$ cat config.mk
export PLATFORM = asap7
export DESIGN_NAME = mem_arbiter
export DESIGN_NICKNAME = d
export VERILOG_FILES = /design/src/rtl/riscv_pkg.sv /design/src/rtl/resp_tracker.sv /design/src/rtl/mem_arbiter.sv
export SDC_FILE = /design/constraint.sdc
export NUM_CORES = 1
export LEC_CHECK = 0
export CORE_AREA = 1 1 8.5 8.7
export CORNER = BC
export CTS_CLUSTER_DIAMETER = 8
export CTS_CLUSTER_SIZE = 8
export DETAILED_ROUTE_END_ITERATION = 6
export DIE_AREA = 0 0 9.5 9.7
export DONT_BUFFER_PORTS = 1
export PLACE_DENSITY_LB_ADDON = 0.3
export SYNTH_ARGS = -nofsm -noshare
export SYNTH_HDL_FRONTEND = slang
export SYNTH_SLANG_ARGS = --single-unit
$ cat constraint.sdc
# times in ps, capacitances in fF
create_clock -name clk_i -period 280 [get_ports clk_i]
set_clock_uncertainty 15 [all_clocks]
set_input_delay 84 -clock clk_i [delete_from_list [all_inputs] [get_ports clk_i]]
set_output_delay 84 -clock clk_i [all_outputs]
set_load 1 [all_outputs]
$ cat src/rtl/riscv_pkg.sv
// Shared types for the core's memory-side blocks.
// Holds the response owner tag and one tracker entry.
package riscv_pkg;

  typedef enum logic {
    OWNER_IF = 1'b0,
    OWNER_D  = 1'b1
  } owner_t;

  typedef struct packed {
    logic   valid;
    owner_t owner;
  } resp_ent_t;

  localparam int STREAK_W = 4;

endpackage

$ cat src/rtl/resp_tracker.sv
// Shift register of in-flight reads; routes the tail to its owner.
// Ports: clk/rst, ins_valid/ins_owner (head load), kill, if_rvalid/d_rvalid.
module resp_tracker
  import riscv_pkg::*;
#(
  parameter int LATENCY = 1
) (
  input  logic   clk,
  input  logic   rst,
  input  logic   ins_valid,
  input  owner_t ins_owner,
  input  logic   kill,
  output logic   if_rvalid,
  output logic   d_rvalid
);

  resp_ent_t [LATENCY-1:0] ent_q;
  resp_ent_t [LATENCY-1:0] ent_d;
  resp_ent_t               tail;

  always_comb begin
    ent_d          = ent_q;
    ent_d[0].valid = ins_valid;
    ent_d[0].owner = ins_owner;
    for (int i = 1; i < LATENCY; i++) begin
      ent_d[i] = ent_q[i-1];
    end
    // A redirect also drops the fetch entering the head this cycle.
    for (int i = 0; i < LATENCY; i++) begin
      if (kill && ent_d[i].owner == OWNER_IF) begin
        ent_d[i].valid = 1'b0;
      end
    end
  end

  always_ff @(posedge clk or posedge rst) begin
    if (rst) begin
      ent_q <= '0;
    end else begin
      ent_q <= ent_d;
    end
  end

  assign tail = ent_q[LATENCY-1];

  // Kill masks the tail combinationally so no stale fetch data escapes.
  assign if_rvalid = tail.valid &
                     (tail.owner == OWNER_IF) & ~kill;
  assign d_rvalid  = tail.valid &
                     (tail.owner == OWNER_D);

endmodule

$ cat src/rtl/mem_arbiter.sv
// Arbitrates imem/dmem onto one fixed-latency memory port.
// Ports: if_* fetch side, d_* data side, mem_* memory side.
module mem_arbiter
  import riscv_pkg::*;
#(
  parameter int ADDR_W       = 32,
  parameter int DATA_W       = 32,
  parameter int LATENCY      = 1,
  parameter int MAX_D_STREAK = 4
) (
  input  logic                clk_i,
  input  logic                rst_i,
  input  logic                if_req_i,
  input  logic [ADDR_W-1:0]   if_addr_i,
  input  logic                if_kill_i,
  output logic                if_gnt_o,
  output logic                if_rvalid_o,
  output logic [DATA_W-1:0]   if_rdata_o,
  input  logic                d_req_i,
  input  logic                d_we_i,
  input  logic [DATA_W/8-1:0] d_be_i,
  input  logic [ADDR_W-1:0]   d_addr_i,
  input  logic [DATA_W-1:0]   d_wdata_i,
  output logic                d_gnt_o,
  output logic                d_rvalid_o,
  output logic [DATA_W-1:0]   d_rdata_o,
  output logic                mem_req_o,
  output logic                mem_we_o,
  output logic [DATA_W/8-1:0] mem_be_o,
  output logic [ADDR_W-1:0]   mem_addr_o,
  output logic [DATA_W-1:0]   mem_wdata_o,
  input  logic [DATA_W-1:0]   mem_rdata_i
);

  localparam logic [STREAK_W-1:0] MAX_S =
    STREAK_W'(MAX_D_STREAK);

  logic [STREAK_W-1:0] streak_q;
  logic [STREAK_W-1:0] streak_d;
  logic                fetch_turn;
  logic                ins_valid;
  owner_t              ins_owner;

  assign fetch_turn = (streak_q == MAX_S);

  // Data wins unless fetch has waited through a full streak.
  assign d_gnt_o  = ~rst_i & d_req_i &
                    ~(if_req_i & fetch_turn);
  assign if_gnt_o = ~rst_i & if_req_i &
                    (~d_req_i | fetch_turn);

  assign mem_req_o = if_gnt_o | d_gnt_o;

  always_comb begin
    mem_we_o    = 1'b0;
    mem_be_o    = '0;
    mem_addr_o  = '0;
    mem_wdata_o = '0;
    if (d_gnt_o) begin
      mem_we_o    = d_we_i;
      mem_be_o    = d_be_i;
      mem_addr_o  = d_addr_i;
      mem_wdata_o = d_wdata_i;
    end else if (if_gnt_o) begin
      mem_be_o    = '1;
      mem_addr_o  = if_addr_i;
    end
  end

  // Streak only counts data grants that made a fetch wait.
  always_comb begin
    streak_d = streak_q;
    if (!if_req_i || if_gnt_o) begin
      streak_d = '0;
    end else if (d_gnt_o && streak_q != MAX_S) begin
      streak_d = streak_q + 1'b1;
    end
  end

  always_ff @(posedge clk_i or posedge rst_i) begin
    if (rst_i) begin
      streak_q <= '0;
    end else begin
      streak_q <= streak_d;
    end
  end

  assign ins_valid = if_gnt_o | (d_gnt_o & ~d_we_i);
  assign ins_owner = if_gnt_o ? OWNER_IF : OWNER_D;

  resp_tracker #(
    .LATENCY (LATENCY)
  ) u_trk (
    .clk       (clk_i),
    .rst       (rst_i),
    .ins_valid (ins_valid),
    .ins_owner (ins_owner),
    .kill      (if_kill_i),
    .if_rvalid (if_rvalid_o),
    .d_rvalid  (d_rvalid_o)
  );

  assign if_rdata_o = mem_rdata_i;
  assign d_rdata_o  = mem_rdata_i;

endmodule

==> impl_metrics.env <==
export IMPL_grt_max_degree=46
export IMPL_crit_path_start="if_req_i"
export IMPL_nFillCells=244
export IMPL_crit_path_start_kind="input pin"
export IMPL_ios=276
export IMPL_rsz0062_at_grt="yes"
export IMPL_synth_top_area_frac=0.273
export IMPL_grt_usage=0.0851
export IMPL_use_m3=0.135
export IMPL_num_rows=28
export IMPL_violations="setup timing"
export IMPL_ys_warn_count=1
export IMPL_drv_cap=0
export IMPL_cts_inserted_buffers=3
export IMPL_fin_crit_ps=291
export IMPL_cts_tree="built"
export IMPL_globalRoutem2Util=0.151
export IMPL_n_antenna_cell=0
export IMPL_setup_viol_count_final=32
export IMPL_fmax_mhz=3430
export IMPL_die_width_um=9.50
export IMPL_final_common_cell="AND3x1"
export IMPL_cts_root_buf="BUFx2"
export IMPL_critPathKind="in -> out"
export IMPL_drt_first_iter_violations=78
export IMPL_grt_pass1_wl_um=984
export IMPL_synthTopCellsByArea="BUFx2 27%, AO33x2 22%, AND3x1 16%"
export IMPL_final_cell_mix="37 x AND3x1, 31 x AO33x2, 16 x BUFx3, 8 x OA21x2"
export IMPL_areaGrowthSynthToFinish_pct=-8.11
export IMPL_period_share=1.04
export IMPL_wl_m2_um=213
export IMPL_drt_vias_per_instance=9.35
export IMPL_p_leak_nw=12.3
export IMPL_dp_slack_ps=0.735
export IMPL_nets=287
export IMPL_arrival_ps=192
export IMPL_clockBufferDepth=2
export IMPL_tightest_slew_ps=88.7
export IMPL_num_vias=1899
export IMPL_yosys_area_top_type="BUFx2"
export IMPL_coreArea_um2=56.3
export IMPL_busiest_layer="M2"
export IMPL_place_area_um2=17.7
export IMPL_fin_area_um2=18.7
export IMPL_syn_inst=199
export IMPL_ys_types=23
export IMPL_power_density_nw_per_um2=5600
export IMPL_status="complete, but fails checks"
export IMPL_worstReg2RegStart="streak_q[0]"
export IMPL_wl_per_cell_um=3.67
export IMPL_initial_utilization=0.361
export IMPL_hold_violations=0
export IMPL_drive_gt1_frac=0.571
export IMPL_final_max_slew_viol_count=0
export IMPL_m3_length_um=270
export IMPL_worstPathMaxFanout=31
export IMPL_htreeDepth=1
export IMPL_fin_ws_ps=-11.3
export IMPL_remaining_drc_errors=0
export IMPL_cts_clk_slew_worst_paths_ps=9
export IMPL_synth_ff_latch_count=6
export IMPL_utilization=0.331
export IMPL_m4_length_um=165
export IMPL_max_slew_margin=0.723
export IMPL_place_congestion=0.567
export IMPL_peakVddDrop_mv=1.42
export IMPL_dpl_hpwl_um=596
export IMPL_hp_class="in -> reg"
export IMPL_slowest_stage="AO33x2"
export IMPL_critPathMaxStageDelay_ps=38
export IMPL_die_height_um=9.70
export IMPL_antenna_left=0
export IMPL_yosysSeqAreaShare=0.112
export IMPL_io_buffers=0
export IMPL_path_cells="INVx2 > OR4x2 > BUFx6f > AO33x2"
export IMPL_grt_pass1_vias=1742
export IMPL_syn_area_um2=20.3
export IMPL_syn_area_per_cell_um2=0.102
export IMPL_grt_overflow=0
export IMPL_drt_pre_antenna_iters=4
export IMPL_use_m4=0.0761
export IMPL_insertion_delay_ps=26
export IMPL_cts_sinks=6
export IMPL_die_area_um2=92.2
export IMPL_endpoint_kind="output port"
export IMPL_required_ps=181
export IMPL_hold_start="if_req_i"
export IMPL_wirelength_um=745
-- worst max-delay path, delay by kind of cell --
family / cells / cell delay, ps
AOI/OAI and AO/OA: 1 / 38
and+or+nand+nor: 1 / 34
buffers and inverters: 2 / 25
-- cells by family (layout without fill, tap and decap cells) --
family,after synthesis,count (layout),synth area share
buf+inv,94,37,0.341
simple gates,51,51,0.230
compound gates,46,46,0.307
flops,6,6,0.112
other cells,1,6,0.00215
xor+xnor,1,1,0.00790
-- stage by stage --
stage | setup TNS, ps | cells | power [mW] | hold slack, ps
after floorplan | 0 | 204 | 0.0917 | 46.7
after global placement | 0 | 195 | 0.0764 | 57.6
after detailed placement | 0 | 195 | 0.0770 | 58.6
after CTS | -313 | 199 | 0.105 | 40.6
after global routing | -487 | 203 | 0.109 | 39.1
final | -300 | 203 | 0.105 | 40.6
-- layer usage --
metal / part of all wire / vias up
M6: 0.013 / 0
M7: 0 / -
M5: 0.11 / 36
M1: - / 581
M3: 0.36 / 268
M2: 0.29 / 879
M4: 0.22 / 135
-- where the power goes --
| group | total (mW) | switching (mW) | internal (mW) |
|---|---|---|---|
| registers | 0.0226 | 0.000817 | 0.0218 |
| logic | 0.0558 | 0.0271 | 0.0287 |
| clock network | 0.0261 | 0.0119 | 0.0142 |
| total | 0.105 | 0.0398 | 0.0647 |
-- synthesized netlist by cell type, drive strengths merged --
master and n:
OA21 8, INV 9, AND3 37, AO22 1, OA31 1, TIEHI 1
OR3 1, OR4 2, DFFASRHQN 6, NOR2 2, AO32 2, AND2 8
NAND2 1, AO33 31, XOR2 1, OA211 2, AO21 1, BUF 85
-- final cells by class --
class / count / area [um^2] / area share
tap: 56 / 1.63 / 0.0875
timing repair buffer: 25 / 2.77 / 0.148
inverter: 9 / 0.423 / 0.0227
tie: 6 / 0.262 / 0.0141
multi-input combinational: 98 / 11.1 / 0.594
sequential: 6 / 2.27 / 0.122
clock buffer: 3 / 0.219 / 0.0117
-- registers in the layout (all words and copies together), names as in the netlist --
| name | cells |
|---|---|
| u_trk.ent_q | 2 |
| streak_q | 4 |
-- worst paths after layout --
kind | end | slack [ps] | cells past startpoint
min reg2reg | streak_q[1] | 59 | 3
min in group asynchronous | streak_q[2] | 54 | 2
max in group asynchronous | streak_q[3] | 175 | 2
min | streak_q[1] | 41 | 1
max reg2reg | u_trk.ent_q[1] | 97 | 6
max | mem_addr_o[11] | -11 | 4
-- repair_timing --
action                                  in CTS  in global routing
gates resized for setup                      4                  6
pin swaps                                    2                  2
setup buffers                                0                  2
endpoints found under the setup margin      31                 45
hold buffers                                 0                  0
cloned                                       1                  2
No activity file was read; power rests on OpenSTA's default activity.
